`src/rtl/ttt_pkg.sv`:
```
// Shared definitions for the TTT event collector: event codes and the
// buffered event record layout.
package ttt_pkg;

    localparam logic [1:0] NONE    = 2'b00;
    localparam logic [1:0] STOP    = 2'b01;
    localparam logic [1:0] START   = 2'b10;
    localparam logic [1:0] RESTART = 2'b11;

    // Fields are sized for the widest supported configuration; narrower
    // builds zero-extend into them and the constant upper bits fold away.
    localparam int REC_ID_BITS = 8;
    localparam int REC_TS_BITS = 32;

    typedef struct packed {
        logic [REC_ID_BITS-1:0] id;
        logic [1:0]             code;
        logic [REC_TS_BITS-1:0] ts;
    } evt_rec_t;

endpackage

```
`src/rtl/ttt_event_fifo.sv`:
```
// First-word fall-through event buffer. Accepts a push while full only when
// a pop retires the head in the same cycle.
module ttt_event_fifo #(
    parameter int WIDTH = 8,
    parameter int DEPTH = 8
) (
    input  logic                       clk,
    input  logic                       rst,
    input  logic                       push,
    input  logic                       pop,
    input  logic [WIDTH-1:0]           din,
    output logic [WIDTH-1:0]           dout,
    output logic                       full,
    output logic                       empty,
    output logic [$clog2(DEPTH):0]     count
);

    localparam int AW = $clog2(DEPTH);

    logic [WIDTH-1:0] mem [DEPTH];
    logic [AW-1:0]    wr_ptr;
    logic [AW-1:0]    rd_ptr;
    logic [AW:0]      cnt;
    logic             do_push;
    logic             do_pop;

    assign empty   = (cnt == '0);
    assign full    = (cnt == (AW+1)'(DEPTH));
    assign do_pop  = pop && !empty;
    assign do_push = push && (!full || do_pop);
    assign count   = cnt;
    // Head reads as zero while empty so the host never sees stale contents.
    assign dout    = empty ? '0 : mem[rd_ptr];

    always_ff @(posedge clk or posedge rst) begin
        if (rst) begin
            wr_ptr <= '0;
            rd_ptr <= '0;
            cnt    <= '0;
        end else begin
            if (do_push) wr_ptr <= wr_ptr + AW'(1);
            if (do_pop)  rd_ptr <= rd_ptr + AW'(1);
            case ({do_push, do_pop})
                2'b10:   cnt <= cnt + (AW+1)'(1);
                2'b01:   cnt <= cnt - (AW+1)'(1);
                default: cnt <= cnt;
            endcase
        end
    end

    always_ff @(posedge clk) begin
        if (do_push) mem[wr_ptr] <= din;
    end

endmodule

```
`src/rtl/ttt_event_collector.sv`:
```
// Captures start/stop/restart events from the core, timestamps them and
// buffers them for the host; also tracks which processors are active.
module ttt_event_collector
    import ttt_pkg::*;
#(
    parameter int NUM_PROCESSORS = 10,
    parameter int FIFO_DEPTH     = 8,
    parameter int TIMESTAMP_BITS = 16
) (
    input  logic                              clock_fast,
    input  logic                              reset,
    input  logic                              output_valid,
    input  logic [$clog2(NUM_PROCESSORS)-1:0] processor_id_out,
    input  logic [1:0]                        token_startstop,
    output logic                              evt_valid,
    input  logic                              evt_ready,
    output logic [$clog2(NUM_PROCESSORS)-1:0] evt_processor_id,
    output logic [1:0]                        evt_code,
    output logic [TIMESTAMP_BITS-1:0]         evt_timestamp,
    output logic [NUM_PROCESSORS-1:0]         active_mask,
    output logic [$clog2(FIFO_DEPTH):0]       fifo_count,
    output logic                              overflow,
    output logic                              id_error,
    input  logic                              clear_flags
);

    localparam int ID_W = $clog2(NUM_PROCESSORS);

    logic [TIMESTAMP_BITS-1:0] timestamp;
    logic                      event_seen;
    logic                      id_in_range;
    logic                      capture;
    logic                      id_bad;
    logic                      pop_fire;
    logic                      drop;
    logic                      fifo_full;
    logic                      fifo_empty;
    evt_rec_t                  push_rec;
    evt_rec_t                  head_rec;
    logic [NUM_PROCESSORS-1:0] mask_next;

    // Extra bit keeps the range check valid when NUM_PROCESSORS is 2^ID_W.
    assign id_in_range = ({1'b0, processor_id_out} < (ID_W+1)'(NUM_PROCESSORS));
    assign event_seen  = output_valid && (token_startstop != NONE);
    assign capture     = event_seen && id_in_range;
    assign id_bad      = event_seen && !id_in_range;

    // Host handshake: evt_valid means the head entry is presented on evt_*;
    // it is consumed on a rising edge where evt_valid and evt_ready are both
    // high, and the head holds steady while evt_valid=1 and evt_ready=0.
    assign pop_fire  = evt_valid && evt_ready;
    assign drop      = capture && fifo_full && !pop_fire;
    assign evt_valid = !fifo_empty;

    always_comb begin
        push_rec      = '0;
        push_rec.id   = REC_ID_BITS'(processor_id_out);
        push_rec.code = token_startstop;
        push_rec.ts   = REC_TS_BITS'(timestamp);
    end

    ttt_event_fifo #(
        .WIDTH ($bits(evt_rec_t)),
        .DEPTH (FIFO_DEPTH)
    ) u_fifo (
        .clk   (clock_fast),
        .rst   (reset),
        .push  (capture),
        .pop   (evt_ready),
        .din   (push_rec),
        .dout  (head_rec),
        .full  (fifo_full),
        .empty (fifo_empty),
        .count (fifo_count)
    );

    assign evt_processor_id = ID_W'(head_rec.id);
    assign evt_code         = head_rec.code;
    assign evt_timestamp    = TIMESTAMP_BITS'(head_rec.ts);

    // Mask follows every in-range capture, even one the full buffer drops.
    always_comb begin
        mask_next = active_mask;
        for (int i = 0; i < NUM_PROCESSORS; i++) begin
            if (capture && (processor_id_out == ID_W'(i))) begin
                mask_next[i] = (token_startstop != STOP);
            end
        end
    end

    always_ff @(posedge clock_fast or posedge reset) begin
        if (reset) begin
            timestamp   <= '0;
            active_mask <= '0;
            overflow    <= 1'b0;
            id_error    <= 1'b0;
        end else begin
            timestamp   <= timestamp + TIMESTAMP_BITS'(1);
            active_mask <= mask_next;
            if (drop)             overflow <= 1'b1;
            else if (clear_flags) overflow <= 1'b0;
            if (id_bad)           id_error <= 1'b1;
            else if (clear_flags) id_error <= 1'b0;
        end
    end

endmodule

```
`config.mk`:
```
export PLATFORM = ihp-sg13g2
export DESIGN_NAME = ttt_event_collector
export DESIGN_NICKNAME = d
export VERILOG_FILES = /design/src/rtl/ttt_pkg.sv /design/src/rtl/ttt_event_fifo.sv /design/src/rtl/ttt_event_collector.sv
export SDC_FILE = /design/constraint.sdc
export NUM_CORES = 1
export LEC_CHECK = 0
export ABC_AREA = 1
export ABC_CLOCK_PERIOD_IN_PS = 1510
export BUFFER_PORTS_ARGS = -buffer_cell sg13g2_buf_2
export CAP_MARGIN = 10
export CORE_MARGIN = 25
export CORE_UTILIZATION = 45
export DETAILED_ROUTE_END_ITERATION = 12
export PLACE_DENSITY_LB_ADDON = 0.3
export SLEW_MARGIN = 0
export SYNTH_ARGS = -nofsm -noshare
export SYNTH_HDL_FRONTEND = slang
export SYNTH_SLANG_ARGS = --single-unit
export TNS_END_PERCENT = 1
```
`constraint.sdc`:
```
create_clock -name clock_fast -period 1.51 [get_ports clock_fast]
set_input_delay 0.302 -clock clock_fast [delete_from_list [all_inputs] [get_ports clock_fast]]
set_output_delay 0.302 -clock clock_fast [all_outputs]
set_load 0.1 [all_outputs]
```
==> impl_results.md, run 1 <==
- Status: finished, violations left
- Failing checks: setup timing
- Detailed Place HPWL: 25,500 um
- Req. time, crit path: 1.21 ns
- DR iter-0 viols: 424
- Slew HR: 86.6%
- Slew Viols, Final: 0
- CP max stage cell: dfrbpq_2
- Root Driver: buf_8
- Largest area contributor in the netlist: dfrbpq_1
- Antenna violations before repair: 0
- Diode count: 0
- TritonCTS clock tree: done
- CTS H-tree lvls: 2
- DP Area: around 21,000 um^2
- Worst path max stage delay: 0.20 ns
- Peak supply drop: 37,200 uV
- Crit. End Element: output port
- Gpl congestion: 0.495
- IO buf count: a little under 50
- P_leak: 1.16 uW
- Die W: 249 um
- Maximum buffer depth of the clock tree: 3
- Max-fanout violation count: 0
- Wire per inst: 25.0 um
- Vias in the first global route: between 8,000 and 9,000
- Worst path bufs/invs: 4
- Antenna violation net count after detailed routing: 0
- Critical path's most frequent cell: buf_16
- FP Rows: 52
- Max Clock Freq: 637 MHz
- Tapcells: 0
- Setup-failing EPs final: 22
- Post-Syn Area: around 18,000 um^2
- Startpoint types: flop
- Fin. Hold Viols: 0
- Synth Instances: between 1,000 and 1,500
- Die H: 249 um
- Final #Nets: approximately 1,400
- Worst setup path category: flop to output port
- Worst-Skew Late Latency: 0.31 ns
- First-pass GRT wire length: 54,600 um
- RSZ-0062 raised after global routing: true
- Core box area: roughly 40,000 um^2
- Synth unique cells: 26
- DR pass1 iterations: 4
- CP delay by family, top: buffers and inverters
- Share of layout cells above drive strength 1: approximately 16%
- Maxcap violations: 0
- Pwr dens: around 1000 nW/um^2
- Vias after detailed routing: 7,920
- Mean Syn Cell Area: 17.0 um^2
- Pin slew with the least headroom to its limit: approximately 0.34 ns
- Max FO, Critical Path: 7
- Total Wirelength: 35,000 um
- Post-route DRC: 0
- Tmin final: 1.57 ns
- Initial core utilization: 45.7%
- Syn-to-layout area delta: 30.3%
- GR Overflow Total: 0
- CTS Buf Count: 32
- Final core occ: 59.5%
- Synth top area share: roughly three fifths
- Ports: 50
- Seq/Total Area, Yosys: between 50% and 60%
- Largest net degree at the start of global routing: 9
- Yosys warns: 1
- Total GRT Usage: 7.39%
- Setup ws final: -0.0591 ns
- Clock slew at reported path FFs: roughly 0.03 ns
- Vias per cell: 5.66
- Final period util: 104%
- Final Cell Area: about 23,000 um^2
- CP arrival: between 1 and 1.5 ns
- Synth Register Bits: 214
- Crit-path cells: inv_4 > nor2_2 > buf_8 > buf_16 > a22oi_1 > nand3_1 > and3_2 > buf_16
- Die area: 61,900 um^2
- Ranking of synthesized cells by area: dfrbpq_1 (59%), o21ai_1 (9.3%), nand2_1 (8.3%), nand3_1 (5.5%), nand2b_1 (4.7%)
- Filler instances: 1,983
- Final Skew: 0.00676 ns
- Worst Hold Class: input port to flop
- Sink Count: ~210
-- path summary, 6_finish.rpt --
check	from	end	depth (start not counted)	slack, ns
hold / removal	clear_flags	id_error	2	0.15
min in group asynchronous	reset	u_fifo.count[3]	2	0.37
max in group asynchronous	reset	active_mask[8]	4	0.81
hold reg to reg	u_fifo.mem[5][16]	u_fifo.mem[5][16]	2	0.29
setup / recovery	u_fifo.rd_ptr[1]	evt_timestamp[0]	8	-0.06
setup reg to reg	u_fifo.count[2]	overflow	16	0.03
-- per-stage QoR --
step | hold slack (ns) | cells | power, uW | TNS (ns) | worst slack (ns)
2_1_floorplan | 0.260 | 1222 | 15000 | 0 | 0.000197
3_3_place_gp | 0.270 | 1348 | 18800 | -1.08 | -0.0505
3_5_place_dp | 0.279 | 1349 | 18900 | -4.57 | -0.147
4_1_cts | 0.137 | 1396 | 24100 | -1.03 | -0.0724
5_1_grt | 0.141 | 1399 | 25000 | -2.84 | -0.142
6_report | 0.154 | 1399 | 24100 | -0.739 | -0.0591
-- power by group --
group	internal (uW)	switching, uW
clock network	2920	1610
registers	9570	541
logic	4340	5090
-- cell usage after synthesis (all sizes together) --
cell type	count
a21oi	22
a22oi	29
and2	1
and3	22
buf	78
dfrbpq	214
inv	36
mux2	10
nand2	205
nand2b	93
nand3	108
nand4	2
nor2	9
nor2b	7
nor3	8
nor4	2
o21ai	182
tiehi	1
xnor2	16
xor2	2
-- cell usage in the layout (no fill, tap or decap) --
cell	Yosys	layout
nor2_1	9	8
buf_8	0	28
and3_2	0	22
inv_2	2	6
o21ai_1	182	182
inv_4	3	4
xnor2_1	16	16
nor4_2	0	1
a21oi_1	22	21
nand2b_1	93	93
a22oi_1	29	29
a21oi_2	0	1
nand3_1	108	108
tiehi	1	176
inv_1	31	27
buf_16	0	53
nor4_1	2	1
nor3_1	5	4
dfrbpq_1	214	208
xor2_1	2	2
mux2_1	10	10
dfrbpq_2	0	6
nand2_2	2	2
nor2b_1	7	7
nand4_1	2	2
nor2_2	0	1
nor3_2	3	4
nand2_1	203	203
buf_1	66	77
and2_1	1	1
buf_4	4	35
buf_2	8	61
-- flip-flops by register name, summed over array words and instances (netlist names) --
| register | count |
|---|---|
| active_mask | 10 |
| id_error | 1 |
| overflow | 1 |
| timestamp | 16 |
| u_fifo.count | 4 |
| u_fifo.mem | 176 |
| u_fifo.rd_ptr | 3 |
| u_fifo.wr_ptr | 3 |
-- cell families (layout without fill, tap and decap cells) --
| kind of cell | after synthesis | count (layout) | share of synthesized area, % |
|---|---|---|---|
| simple gates | 457 | 457 | 21.8 |
| compound gates | 233 | 233 | 12.2 |
| flops | 214 | 214 | 58.9 |
| buf+inv | 114 | 291 | 4.64 |
| xor+xnor | 18 | 18 | 1.47 |
| mux | 10 | 10 | 1.02 |
| other cells | 1 | 176 | 0.0408 |
-- timing repair --
item | 4_1_cts | 5_1_grt
hold buffers | 0 | 0
setup buffers | 13 | 3
pin swaps | 17 | 9
resized for setup | 92 | 5
cloned | 0 | 0
endpoints found under the setup margin | 26 | 28
-- routing by layer --
metal	GRT usage [%]	up-vias	wire length, um
Metal2	17.6	3581	18300
Metal1	-	4218	-
Metal4	0	0	648
Metal5	0	-	0
Metal3	12.5	121	16000
-- final cells by class --
type	count	area, um^2	area share, %
Sequential cell	214	10500	45.2
Inverter	36	227	0.978
Multi-Input combinational cell	718	6510	28.1
Clock buffer	33	1390	5.98
Tie cell	176	1280	5.51
Clock inverter	1	7.26	0.0313
Timing Repair Buffer	221	3300	14.2
(Power assumes the default switching activity.)
==> inputs of run 2 (changes only) <==
--- a/config.mk
+++ b/config.mk
@@ -13,7 +13,7 @@
 export CORE_UTILIZATION = 45
 export DETAILED_ROUTE_END_ITERATION = 12
 export PLACE_DENSITY_LB_ADDON = 0.3
-export SLEW_MARGIN = 0
+export SLEW_MARGIN = 20
 export SYNTH_ARGS = -nofsm -noshare
 export SYNTH_HDL_FRONTEND = slang
 export SYNTH_SLANG_ARGS = --single-unit
==> constraint.sdc (replaced) <==
create_clock -name clock_fast -period 1.51 [get_ports clock_fast]
set_input_delay 0.302 -clock clock_fast [delete_from_list [all_inputs] [get_ports clock_fast]]
set_output_delay 0.302 -clock clock_fast [all_outputs]
set_load 0.005 [all_outputs]
==> run 2 against run 1 <==
The run still ends with setup timing unresolved. Maximum frequency is 2.2% higher. Final area is 4.0% lower. Highest routed layer is now Metal5. Largest power group unchanged. Critical path depth is 1 lower. Sequential share of layout area is 1.9 points higher. Sequential cell count stayed put.
==> impl_results.md, run 2 (synthesis gave the netlist of run 1 again) <==
- CP delay by family, top: simple AND/OR/NAND/NOR gates
- Die W: 249 um (unchanged)
- CTS Buf Count: 32 (unchanged)
- Crit. End Element: output port
- Post-route DRC: 0 (unchanged)
- Failing checks: setup timing
- IO buf count: 49 (unchanged)
- Clock slew at reported path FFs: 0.03 ns (about the same)
- Most frequent cells in the layout: dfrbpq_1 (209), nand2_1 (201), o21ai_1 (182)
- Sink Count: 214 (unchanged)
- Final #Nets: 1,403 (-0.50%)
- Worst setup path category: flop to output port
- DP Area: 20,400 um^2 (-4.0%)
- Pwr dens: 892 nW/um^2 (-14%)
- Commonest non-fill, non-tap cell in the layout: dfrbpq_1
- Peak supply drop: 12,600 uV (-66%)
- Pin slew with the least headroom to its limit: 0.319 ns (-0.0176 ns)
- Comb power frac: 26.3% (-13 points)
- Tapcells: 0 (unchanged)
- Max Clock Freq: 652 MHz (+2.2%)
- P_leak: 1.19 uW (+2.9%)
- Vias after detailed routing: 7,913 (-0.088%)
- Syn-to-layout area delta: 25.1%
- Max-fanout violation count: 0 (unchanged)
- TNS Setup: -0.130 ns (+0.608 ns)
- CP arrival: 1.23 ns (-0.04 ns)
- Slew HR: 87.3% (+0.70 points)
- DR iter-0 viols: 395 (-6.8%)
- Clock share of power: 22.8% (+4.0 points)
- RSZ-0062 raised after global routing: true
- Max FO, Critical Path: 8 (+1)
- Die area: 61,900 um^2 (unchanged)
- Vias in the first global route: 8,133 (-1.8%)
- Crit-path cells: nor2_2 > buf_8 > buf_8 > a22oi_1 > nand3_1 > and3_1 > buf_2
- Final Skew: 0.00678 ns (+0.0000129 ns)
- Largest net degree at the start of global routing: 9 (unchanged)
- Seq pwr share: 50.9% (+8.9 points)
- Diode count: 0 (unchanged)
- Antenna violation net count after detailed routing: 0 (unchanged)
- Share of layout cells above drive strength 1: 14.0% (-2.0 points)
- Root Driver: buf_8
- Maximum buffer depth of the clock tree: 3 (unchanged)
- Worst path max stage delay: 0.24 ns (+0.04 ns)
- Final core occ: 57.1% (-2.4 points)
- Total Wirelength: 34,200 um (-2.3%)
- Worst Hold Class: input port to flop
- Largest regs: u_fifo.mem (176), timestamp (16), active_mask (10)
- P_sw: 4760 uW (-34%)
- Startpoint types: flop
- Initial core utilization: 45.7% (unchanged)
- Die H: 249 um (unchanged)
- Ports: 50 (unchanged)
- Status: finished, violations left
- Switch share: 24.0% (-6.1 points)
- Max reg flops: 176 (unchanged)
- Core box area: 39,000 um^2 (unchanged)
- Antenna violations before repair: 0 (unchanged)
- Post-CTS Hold Fix Bufs: 0 (unchanged)
- Fin. Hold Viols: 0 (unchanged)
- Total GRT Usage: 7.23% (-0.16 points)
- Maxcap violations: 0 (unchanged)
- CTS H-tree lvls: 2 (unchanged)
- Setup ws final: -0.0246 ns (+0.0345 ns)
- R2R setup slack: 0.03 ns (about the same)
- Vias per cell: 5.68 (+0.41%)
- Pint: 15,100 uW (-10%)
- Final period util: 102% (-2.3 points)
- Gpl congestion: 0.473 (-4.3%)
- Setup-failing EPs final: 10 (-55%)
- Critical path's most frequent cell: buf_8
- TritonCTS clock tree: done
- DR pass1 iterations: 4 (unchanged)
- Final Cell Area: 22,300 um^2 (-4.0%)
- First-pass GRT wire length: 53,400 um (-2.3%)
- Wire per inst: 24.6 um (-1.8%)
- Tmin final: 1.53 ns (-0.0345 ns)
- GR Overflow Total: 0 (unchanged)
- CP max stage cell: dfrbpq_2
- Detailed Place HPWL: 25,300 um (-0.79%)
- Worst-Skew Late Latency: 0.30 ns (about the same)
- Slew Viols, Final: 0 (unchanged)
- Req. time, crit path: 1.21 ns (about the same)
- Worst path bufs/invs: 3 (-1)
- FP Rows: 52 (unchanged)
- Largest Register: u_fifo.mem
## run 2: timing repair
item / 4_1_cts / 5_1_grt
cloned: 0 / 0
resized for setup: 64 / 21
setup buffers: 3 / 0
endpoints found under the setup margin: 23 / 54
pin swaps: 10 / 12
## run 2: routing by layer
| metal | routed length, um | GRT usage [%] |
|---|---|---|
| Metal5 | 11 | 0 |
| Metal2 | 18600 | 17.6 |
| Metal3 | 15000 | 11.9 |
| Metal4 | 562 | 0 |
## run 2: final timing paths
check / start / depth (start not counted) / to
max: u_fifo.rd_ptr[0] / 7 / evt_timestamp[0]
min in group asynchronous: reset / 2 / u_fifo.count[0]
min reg2reg: timestamp[7] / 1 / timestamp[7]
min: clear_flags / 2 / id_error
max in group asynchronous: reset / 4 / timestamp[14]
max reg2reg: timestamp[1] / 9 / timestamp[15]
## run 2: area by class of cell
cell class	count	area [um^2]
clock buffer	33	1390
clock inverter	1	7.26
fill	2033	16700
inverter	36	232
multi-input combinational	718	6520
sequential	214	10500
tie	176	1280
timing repair buffer	214	2350
## run 2: metrics by stage
step	instances	setup slack (ns)	hold WS (ns)	power [uW]
floorplan	1222	0.121	0.260	12700
global placement	1355	-0.0124	0.270	14600
detailed placement	1355	-0.0556	0.279	14700
CTS	1392	-0.0400	0.130	19700
global route	1392	-0.121	0.127	20800
finish	1392	-0.0246	0.149	19900
## run 2: worst reg2reg max path, delay by kind of cell, from the launching register on
family                 cells  stage delay (ns)
buffers and inverters      1             0.15
flip-flops                 1             0.21
AND/OR/NAND/NOR            8             1.00
## run 2: power groups by stage
stage | clock [uW] | sequential (uW) | combinational, uW
finish | 4530 | 10100 | 5220
global route | 4770 | 10200 | 5780
CTS | 4580 | 10100 | 5020
detailed placement | 0 | 10100 | 4570
global placement | 0 | 10100 | 4510
floorplan | 0 | 9920 | 2790
